--- src/rtl/branch_predictor_pkg.sv ---
// rtl/branch_predictor_pkg.sv - shared counter encodings and PC field helpers for the BTB
package branch_predictor_pkg;

    typedef enum logic [1:0] {
        SNT = 2'b00,
        WNT = 2'b01,
        WT  = 2'b10,
        ST  = 2'b11
    } ctr_e;

    localparam int DEFAULT_ENTRIES = 16;

    // Word-aligned PCs: bits [1:0] never take part in index or tag.
    function automatic logic [31:0] pc_index(input logic [31:0] pc, input int unsigned index_w);
        return (pc >> 2) & ((32'd1 << index_w) - 32'd1);
    endfunction

    function automatic logic [31:0] pc_tag(input logic [31:0] pc, input int unsigned index_w);
        return pc >> (index_w + 2);
    endfunction

endpackage

--- src/rtl/sat_counter2.sv ---
// rtl/sat_counter2.sv - 2-bit saturating up/down next-state function
module sat_counter2
    import branch_predictor_pkg::*;
(
    input  ctr_e ctr_i,
    input  logic up_i,
    output ctr_e ctr_o
);

    always_comb begin
        ctr_o = ctr_i;
        if (up_i) begin
            if (ctr_i != ST) ctr_o = ctr_e'(ctr_i + 2'd1);
        end else begin
            if (ctr_i != SNT) ctr_o = ctr_e'(ctr_i - 2'd1);
        end
    end

endmodule

--- src/rtl/branch_predictor.sv ---
// rtl/branch_predictor.sv - direct-mapped BTB with 2-bit direction counters
module branch_predictor
    import branch_predictor_pkg::*;
#(
    parameter int memAddrWidth = 15,
    parameter int ENTRIES      = DEFAULT_ENTRIES,
    parameter int INDEX_W      = $clog2(ENTRIES)
) (
    input  logic                    clk,
    input  logic                    rst,
    input  logic [memAddrWidth-1:0] IF_pc,
    output logic                    BP_taken,
    output logic [memAddrWidth-1:0] BP_target_pc,
    output logic                    BP_hit,
    input  logic [memAddrWidth-1:0] EXE_pc,
    input  logic                    E_En,
    input  logic                    E_Branch_taken,
    input  logic [memAddrWidth-1:0] EXE_target_pc,
    input  logic                    Stall_MA
);

    localparam int TAG_W = memAddrWidth - INDEX_W - 2;

    logic                    valid_q  [ENTRIES];
    logic [TAG_W-1:0]        tag_q    [ENTRIES];
    logic [memAddrWidth-1:0] target_q [ENTRIES];
    ctr_e                    ctr_q    [ENTRIES];

    logic [INDEX_W-1:0]      if_idx, exe_idx;
    logic [TAG_W-1:0]        if_tag, exe_tag;
    logic                    if_hit, exe_hit, upd;
    ctr_e                    ctr_next;

    logic                    wr_en_d;
    ctr_e                    wr_ctr_d;
    logic [memAddrWidth-1:0] wr_target_d;

    assign if_idx  = INDEX_W'(pc_index(32'(IF_pc), INDEX_W));
    assign if_tag  = TAG_W'(pc_tag(32'(IF_pc), INDEX_W));
    assign exe_idx = INDEX_W'(pc_index(32'(EXE_pc), INDEX_W));
    assign exe_tag = TAG_W'(pc_tag(32'(EXE_pc), INDEX_W));

    // Lookup reads registered state only, so a same-cycle update is not bypassed.
    assign if_hit       = valid_q[if_idx] && (tag_q[if_idx] == if_tag);
    assign BP_hit       = if_hit;
    assign BP_taken     = if_hit && ctr_q[if_idx][1];
    assign BP_target_pc = if_hit ? target_q[if_idx] : IF_pc + memAddrWidth'(4);

    assign upd     = E_En && !Stall_MA;
    assign exe_hit = valid_q[exe_idx] && (tag_q[exe_idx] == exe_tag);

    sat_counter2 u_ctr (
        .ctr_i (ctr_q[exe_idx]),
        .up_i  (E_Branch_taken),
        .ctr_o (ctr_next)
    );

    always_comb begin
        wr_en_d     = 1'b0;
        wr_ctr_d    = ctr_q[exe_idx];
        wr_target_d = target_q[exe_idx];
        if (upd) begin
            if (exe_hit) begin
                wr_en_d  = 1'b1;
                wr_ctr_d = ctr_next;
                if (E_Branch_taken) wr_target_d = EXE_target_pc;
            end else if (E_Branch_taken) begin
                // Allocation evicts whatever aliased into this slot.
                wr_en_d     = 1'b1;
                wr_ctr_d    = WT;
                wr_target_d = EXE_target_pc;
            end
        end
    end

    always_ff @(posedge clk or posedge rst) begin
        if (rst) begin
            for (int i = 0; i < ENTRIES; i++) begin
                valid_q[i]  <= 1'b0;
                tag_q[i]    <= '0;
                target_q[i] <= '0;
                ctr_q[i]    <= WNT;
            end
        end else if (wr_en_d) begin
            valid_q[exe_idx]  <= 1'b1;
            tag_q[exe_idx]    <= exe_tag;
            target_q[exe_idx] <= wr_target_d;
            ctr_q[exe_idx]    <= wr_ctr_d;
        end
    end

endmodule

--- config.mk ---
export PLATFORM = ihp-sg13g2
export DESIGN_NAME = branch_predictor
export DESIGN_NICKNAME = d
export VERILOG_FILES = /design/src/rtl/branch_predictor_pkg.sv /design/src/rtl/sat_counter2.sv /design/src/rtl/branch_predictor.sv
export SDC_FILE = /design/constraint.sdc
export NUM_CORES = 1
export LEC_CHECK = 0
export BUFFER_PORTS_ARGS = -buffer_cell sg13g2_buf_2
export CAP_MARGIN = 20
export CORE_MARGIN = 35
export CORE_UTILIZATION = 30
export CTS_CLUSTER_DIAMETER = 150
export CTS_CLUSTER_SIZE = 4
export DETAILED_ROUTE_END_ITERATION = 10
export PLACE_DENSITY_LB_ADDON = 0.15
export SYNTH_ARGS = -nofsm -noshare
export SYNTH_HDL_FRONTEND = slang
export SYNTH_HIERARCHICAL = 1
export SYNTH_SLANG_ARGS = --single-unit
--- constraint.sdc ---
create_clock -name clk -period 11.4 [get_ports clk]
set_input_delay 2.28 -clock clk [delete_from_list [all_inputs] [get_ports clk]]
set_output_delay 2.28 -clock clk [all_outputs]
set_load 0.01 [all_outputs]
==> results of run 1 <==
cell usage after synthesis, types with 4 or more instances:
master	instances
mux2_1	525
dfrbpq_1	432
mux4_1	227
buf_8	72
buf_1	64
a21oi_1	28
buf_2	28
nand2_1	27
nor2_1	22
or2_1	20
xnor2_1	19
buf_4	18
nor2b_1	14
a22oi_1	11
inv_1	10
a21oi_2	9
buf_16	9
nand2b_1	9
nand3_1	9
and3_1	6
nor3_1	5
xor2_1	5
a221oi_1	4
and2_1	4
nand4_1	4
layer usage:
metal   vias to the layer above  part of all wire [%]  track usage, %
Metal5                        -                     0               0
Metal4                        0                   1.0               0
Metal3                      109                    49            11.5
Metal2                     7170                    50            14.6
Metal1                     7245                     -               -
worst reg2reg max path: stages, from the launching register on:
cell and delay (ps):
dfrbpq_1 190, mux2_1 160, a22oi_1 140, nand2_1 80
a221oi_1 340, and4_1 260, nand4_1 320, a21oi_1 740
buf_1 480, buf_1 440, buf_1 420, mux2_1 240
logic make-up after synthesis:
family / Yosys count / synth area share [%]
buffers and inverters: 201 / 7.04
flip-flops: 432 / 47.4
AO/OA/AOI/OAI: 56 / 1.36
multiplexers: 753 / 40.8
AND/OR/NAND/NOR: 131 / 2.65
XOR/XNOR: 24 / 0.780
registers in the layout, indices dropped and copies added, names as in the netlist:
signal    flops
valid_q      16
tag_q       144
ctr_q        32
target_q    240
power by group:
part / switching [mW] / total, mW / internal, mW
logic: 0.152 / 0.376 / 0.223
clock network: 0.623 / 2.26 / 1.63
registers: 0.0552 / 2.26 / 2.21
metrics by stage:
step / setup WS, ps / util (%)
after floorplan: 1650 / -
after global placement: 3460 / 30.0
after detailed placement: 3460 / 30.0
after CTS: 3430 / 34.0
after global routing: 3230 / 34.0
final: 3500 / 34.0
worst max-delay path by stage:
stage	slack, ps	endpoint	cells past startpoint
2_1_floorplan	1650	ctr_q[0]	1
3_3_place_gp	3460	BP_target_pc[5]	15
3_5_place_dp	3460	BP_target_pc[5]	15
4_1_cts	3430	BP_target_pc[5]	15
5_1_grt	3230	BP_target_pc[5]	15
6_report	3500	BP_target_pc[5]	15
cell type report:
cell class                      count  share of cell area [%]
Multi-Input combinational cell    964                    40.7
Inverter                           10                   0.109
Clock buffer                      129                    11.7
Timing Repair Buffer              344                    5.22
Sequential cell                   432                    42.3
layout by cell type, fill, tap and decap left out, drive strengths merged:
cell    Yosys  final
dfrbpq    432    432
or4         1      1
nand2      27     27
nor3        5      5
inv        10     10
a221oi      4      4
or3         2      2
a21oi      37     37
and2        4      4
mux2      526    526
xnor2      19     19
nand3       9      9
nand2b      9      9
o21ai       2      2
and3        6      6
mux4      227    227
nor2b      14     14
nand3b      1      1
a22oi      11     11
nor2       24     24
xor2        5      5
nand4       4      4
and4        1      1
a21o        2      2
or2        20     20
nor4        4      4
buf       191    473
==> flow_metrics.py, run 1 <==
metrics = {
    "cts": {
        "cts_setup_buffers": 0,
        "cts_buffers": 125,
        "tritoncts": "done",
        "clock_latency_ps": 360,
        "h-tree-depth": 4,
        "clock-sinks": 432,
        "clkTransAtPathRegs_ps": 20,
        "cts_root_buf": "buf_16",
        "ctsResizeCount": 0,
        "cts_hold_buf": 0,
        "clk_path_buf_depth": 3,
    },
    "power": {
        "power_leakage_nw": 6470,
        "power.density_nw_per_um2": 98.0,
        "p_total_mw": 4.90,
        "ir_worst_vdd_mv": 1.63,
    },
    "global_routing": {
        "grt_first_pass_wirelength_um": 149000,
        "overflow": 0,
        "antenna_found_initial": 0,
        "grt_pass1_vias": 16382,
        "grt_start_max_net_pins": 17,
        "track_usage_pct": 6.47,
    },
    "setup_path": {
        "cp_slowest_cell": "buf_1",
        "startpoint": "IF_pc[3]",
        "worstRegToRegCells": 11,
        "cp_max_fo": 8,
        "critPathTopFamily": "buffers and inverters",
        "worst_ep_required_time_ps": 9120,
        "r2r_setup_slack_ps": 7440,
        "startpoint_type": "primary input",
        "crit_top_cell": "buf_1",
        "r2r_start": "tag_q[17]",
        "cp_cell_sequence": "buf_2 > buf_1 > buf_1 > buf_1 > mux4_1 > a22oi_1 > a21oi_2 > nor4_2 > nand4_1 > or3_1 > buf_1 > buf_1 > mux2_1 > mux2_1 > buf_2",
        "cp_num_buf_inv": 7,
        "endpoint_kind": "output port",
        "cp_slowest_stage_delay_ps": 410,
        "cp.arrival_ps": 5620,
        "reg2reg_to": "target_q[28]",
        "crit_type": "in -> out",
    },
    "detailed_routing": {
        "drcViolationCount": 0,
        "wl_per_cell_um": 55.8,
        "antenna_left": 0,
        "wl_metal3_um": 51000,
        "wirelength_um": 105000,
        "vias_per_cell": 7.73,
        "via_count": 14524,
        "first_pass_iters": 4,
        "wl_metal2_um": 52800,
        "wl_metal4_um": 1080,
        "drt_iter0_markers": 602,
    },
    "layout": {
        "layout.nets": 1927,
        "final_area_um2": 50000,
        "drive_gt1_share_pct": 11.0,
        "stdcell_count": 1879,
        "seq_area_um2": 21200,
        "multi_input_area_um2": 20300,
        "num-fill-cells": 8859,
        "area_growth_pct": 12.0,
        "diodes": 0,
    },
    "placed_design": {
        "io_buffers": 64,
        "gp_congestion": 0.473,
        "dp.cells": 1750,
        "hpwl_um": 76200,
        "dpl_cell_area_um2": 44200,
    },
    "floorplan": {
        "tap_cells": 0,
        "die_w_um": 456,
        "die_area_um2": 208000,
        "rows": 101,
        "die_h_um": 456,
        "boundaryPins": 67,
        "start_util_pct": 30.3,
        "core_um2": 147000,
    },
    "synth": {
        "syn_area_um2": 44600,
        "syn_avg_cell_area_um2": 27.9,
        "synth_seq_area_share_pct": 47.4,
        "netlist.area_leader.share_pct": 47.4,
        "synth.largest_area_cell": "dfrbpq_1",
        "synthFlopType": "dfrbpq_1",
        "synth_fp_nets": 1647,
        "yosysWarnings": 4,
        "ys_types": 35,
        "synth_area_leaders": "dfrbpq_1 (47%), mux2_1 (21%), mux4_1 (19%), buf_8 (3.8%), buf_1 (1.0%)",
        "syn_inst": 1597,
        "ys_seq_elements": 432,
    },
    "sta": {
        "fanout_violations": 1,
        "finalHoldViolCount": 0,
        "tightest_slew_ps": 964,
        "timing.final.crit_share_pct": 69.3,
        "finalCriticalPeriod_ps": 7900,
        "holdWs_ps": 314,
        "max_clock_freq_mhz": 127,
        "slew_violations": 0,
        "slew_headroom_pct": 61.5,
        "setup_tns_ps": 0,
        "skew_ps": 28.3,
        "rsz0062_at_grt": "false",
        "setup_viol": 0,
    },
    "status": {
        "violations": "fanout limit",
        "status": "finished with violations",
    },
    "min_path": {
        "hold_depth": 1,
        "hp-class": "reg -> reg",
        "min_to": "ctr_q[12]",
        "hold_start": "ctr_q[12]",
    },
    "run": {
        "maxCapViolCount": 0,
    },
}
Power figures use the tool's default switching activity.
==> inputs of run 2 (changes only) <==
==> constraint.sdc (replaced) <==
create_clock -name clk -period 6.45 [get_ports clk]
set_input_delay 1.29 -clock clk [delete_from_list [all_inputs] [get_ports clk]]
set_output_delay 1.29 -clock clk [all_outputs]
set_load 0.01 [all_outputs]
==> run 2 against run 1 <==
  * The run still ends with fanout limit unresolved
  * Final cell count rose by 0.69%
  * Clock power rose by 77%
  * Clock skew fell by 11 ps
  * First-iteration DRC count fell by 17%
  * Routed wire length rose by 0.30%
  * Non-clock buffer count rose by 13
  * Critical path type unchanged
  * Largest cell class unchanged
==> flow_metrics.py, run 2 (synthesis gave the netlist of run 1 again) <==
metrics = {
    "layout": {
        "layout.nets": 1940,
        "final_area_um2": 50100,
        "diodes": 0,
        "layout.cells.most_common": "mux2_1",
        "most-common-layout-cells": "mux2_1 (525), dfrbpq_1 (432), buf_1 (282)",
        "stdcell_count": 1892,
        "seq_area_um2": 21200,
        "num-fill-cells": 8904,
        "multi_input_area_um2": 20300,
        "regMostFlops": "target_q",
        "largest_reg_flops": 240,
        "area_growth_pct": 12.3,
        "drive_gt1_share_pct": 11.6,
        "top_regs": "target_q (240), tag_q (144), ctr_q (32)",
        "final_util_pct": 34.1,
    },
    "setup_path": {
        "cp_slowest_stage_delay_ps": 320,
        "cp_cell_sequence": "buf_2 > buf_1 > buf_1 > nor2b_1 > a22oi_1 > and3_1 > nor4_2 > nand4_1 > or3_1 > buf_1 > buf_1 > a21oi_1 > mux2_1 > buf_2",
        "worst_ep_required_time_ps": 5160,
        "crit_top_cell": "buf_1",
        "cp_num_buf_inv": 6,
        "startpoint_type": "primary input",
        "cp_slowest_cell": "buf_1",
        "cp.arrival_ps": 4070,
        "r2r_setup_slack_ps": 3400,
        "endpoint_kind": "output port",
        "crit_type": "in -> out",
        "critPathTopFamily": "buffers and inverters",
        "cp_max_fo": 8,
    },
    "floorplan": {
        "tap_cells": 0,
        "rows": 101,
        "core_um2": 147000,
        "boundaryPins": 67,
        "die_h_um": 456,
        "start_util_pct": 30.3,
        "die_area_um2": 208000,
        "die_w_um": 456,
    },
    "sta": {
        "holdWs_ps": 316,
        "finalHoldViolCount": 0,
        "fanout_violations": 1,
        "slew_headroom_pct": 72.0,
        "setup_slack_ps": 1090,
        "slew_violations": 0,
        "setup_tns_ps": 0,
        "max_clock_freq_mhz": 187,
        "tightest_slew_ps": 703,
        "setup_viol": 0,
        "skew_ps": 17.7,
        "rsz0062_at_grt": "false",
        "timing.final.crit_share_pct": 83.1,
        "finalCriticalPeriod_ps": 5360,
    },
    "cts": {
        "clkTransAtPathRegs_ps": 20,
        "ctsResizeCount": 0,
        "clk_path_buf_depth": 3,
        "clock_latency_ps": 350,
        "clock-sinks": 432,
        "tritoncts": "done",
        "cts_hold_buf": 0,
        "cts_buffers": 125,
        "cts_root_buf": "buf_16",
        "h-tree-depth": 4,
        "cts_setup_buffers": 0,
    },
    "detailed_routing": {
        "drt_iter0_markers": 497,
        "wl_per_cell_um": 55.6,
        "antenna_left": 0,
        "drcViolationCount": 0,
        "wirelength_um": 105000,
        "first_pass_iters": 4,
        "via_count": 14456,
        "vias_per_cell": 7.64,
    },
    "global_routing": {
        "track_usage_pct": 6.48,
        "grt_first_pass_wirelength_um": 149000,
        "grt_start_max_net_pins": 17,
        "gr-usage-metal3_pct": 11.8,
        "antenna_found_initial": 0,
        "grt_pass1_vias": 16450,
        "grt-busiest-layer": "Metal2",
        "overflow": 0,
        "metal2_usage_pct": 14.3,
        "gr-usage-metal4_pct": 0,
    },
    "placed_design": {
        "io_buffers": 64,
        "place_ws_ps": 1040,
        "hpwl_um": 76600,
        "dp.cells": 1763,
        "gp_congestion": 0.476,
        "dpl_cell_area_um2": 44300,
    },
    "power": {
        "power.density_nw_per_um2": 173,
        "power_leakage_nw": 6460,
        "p_int_mw": 7.18,
        "clockPowerShare_pct": 46.2,
        "p_total_mw": 8.67,
        "power_frac_seq_pct": 46.1,
        "p_comb_share_pct": 7.7,
        "ir_worst_vdd_mv": 4.51,
        "swShare_pct": 17.1,
        "p_switching_mw": 1.48,
    },
    "status": {
        "status": "finished with violations",
        "violations": "fanout limit",
    },
    "min_path": {
        "hp-class": "reg -> reg",
    },
    "run": {
        "maxCapViolCount": 0,
    },
}
## run 2: cell types whose count changed in the layout (fill, tap and decap cells not counted)
cell,before,now
buf_1,280,282
inv_2,0,1
buf_2,64,75
inv_1,10,9
## run 2: layout make-up
cell class / instances / share of cell area [%]
repair buffers: 357 / 5.44
clock buffers: 129 / 11.7
multi-input cells: 964 / 40.6
flip-flops and latches: 432 / 42.2
inverters: 10 / 0.112
## run 2: path summary, 6_finish.rpt
path / start / cells after the start / to
min in group asynchronous: rst / 2 / tag_q[59]
min reg2reg: ctr_q[12] / 1 / ctr_q[12]
max reg2reg: tag_q[35] / 11 / target_q[28]
min: ctr_q[12] / 1 / ctr_q[12]
max: IF_pc[4] / 14 / BP_target_pc[4]
max in group asynchronous: rst / 8 / target_q[146]
## run 2: power groups by stage
stage,Sequential [mW],Combinational [mW],Clock [mW]
global route,4.01,0.717,4.14
CTS,4.00,0.674,4.02
global placement,4.02,0.671,0
finish,4.00,0.667,4.00
detailed placement,4.02,0.671,0
floorplan,4.02,0.548,0
## run 2: per-layer routing
layer | vias to the layer above | share of wire (%) | wire length, um
Metal5 | - | 0.0048 | 5
Metal4 | 2 | 0.68 | 717
Metal3 | 93 | 50 | 52600
Metal2 | 7074 | 49 | 51800
Metal1 | 7287 | - | -
## run 2: worst register-to-register path, stage by stage (launching register included)
cell,delay (ps)
dfrbpq_1,190
mux2_1,140
a22oi_1,120
nand2_1,80
a221oi_1,260
and4_1,260
nand4_1,400
buf_1,270
a21oi_1,380
buf_1,310
buf_1,310
mux2_1,230
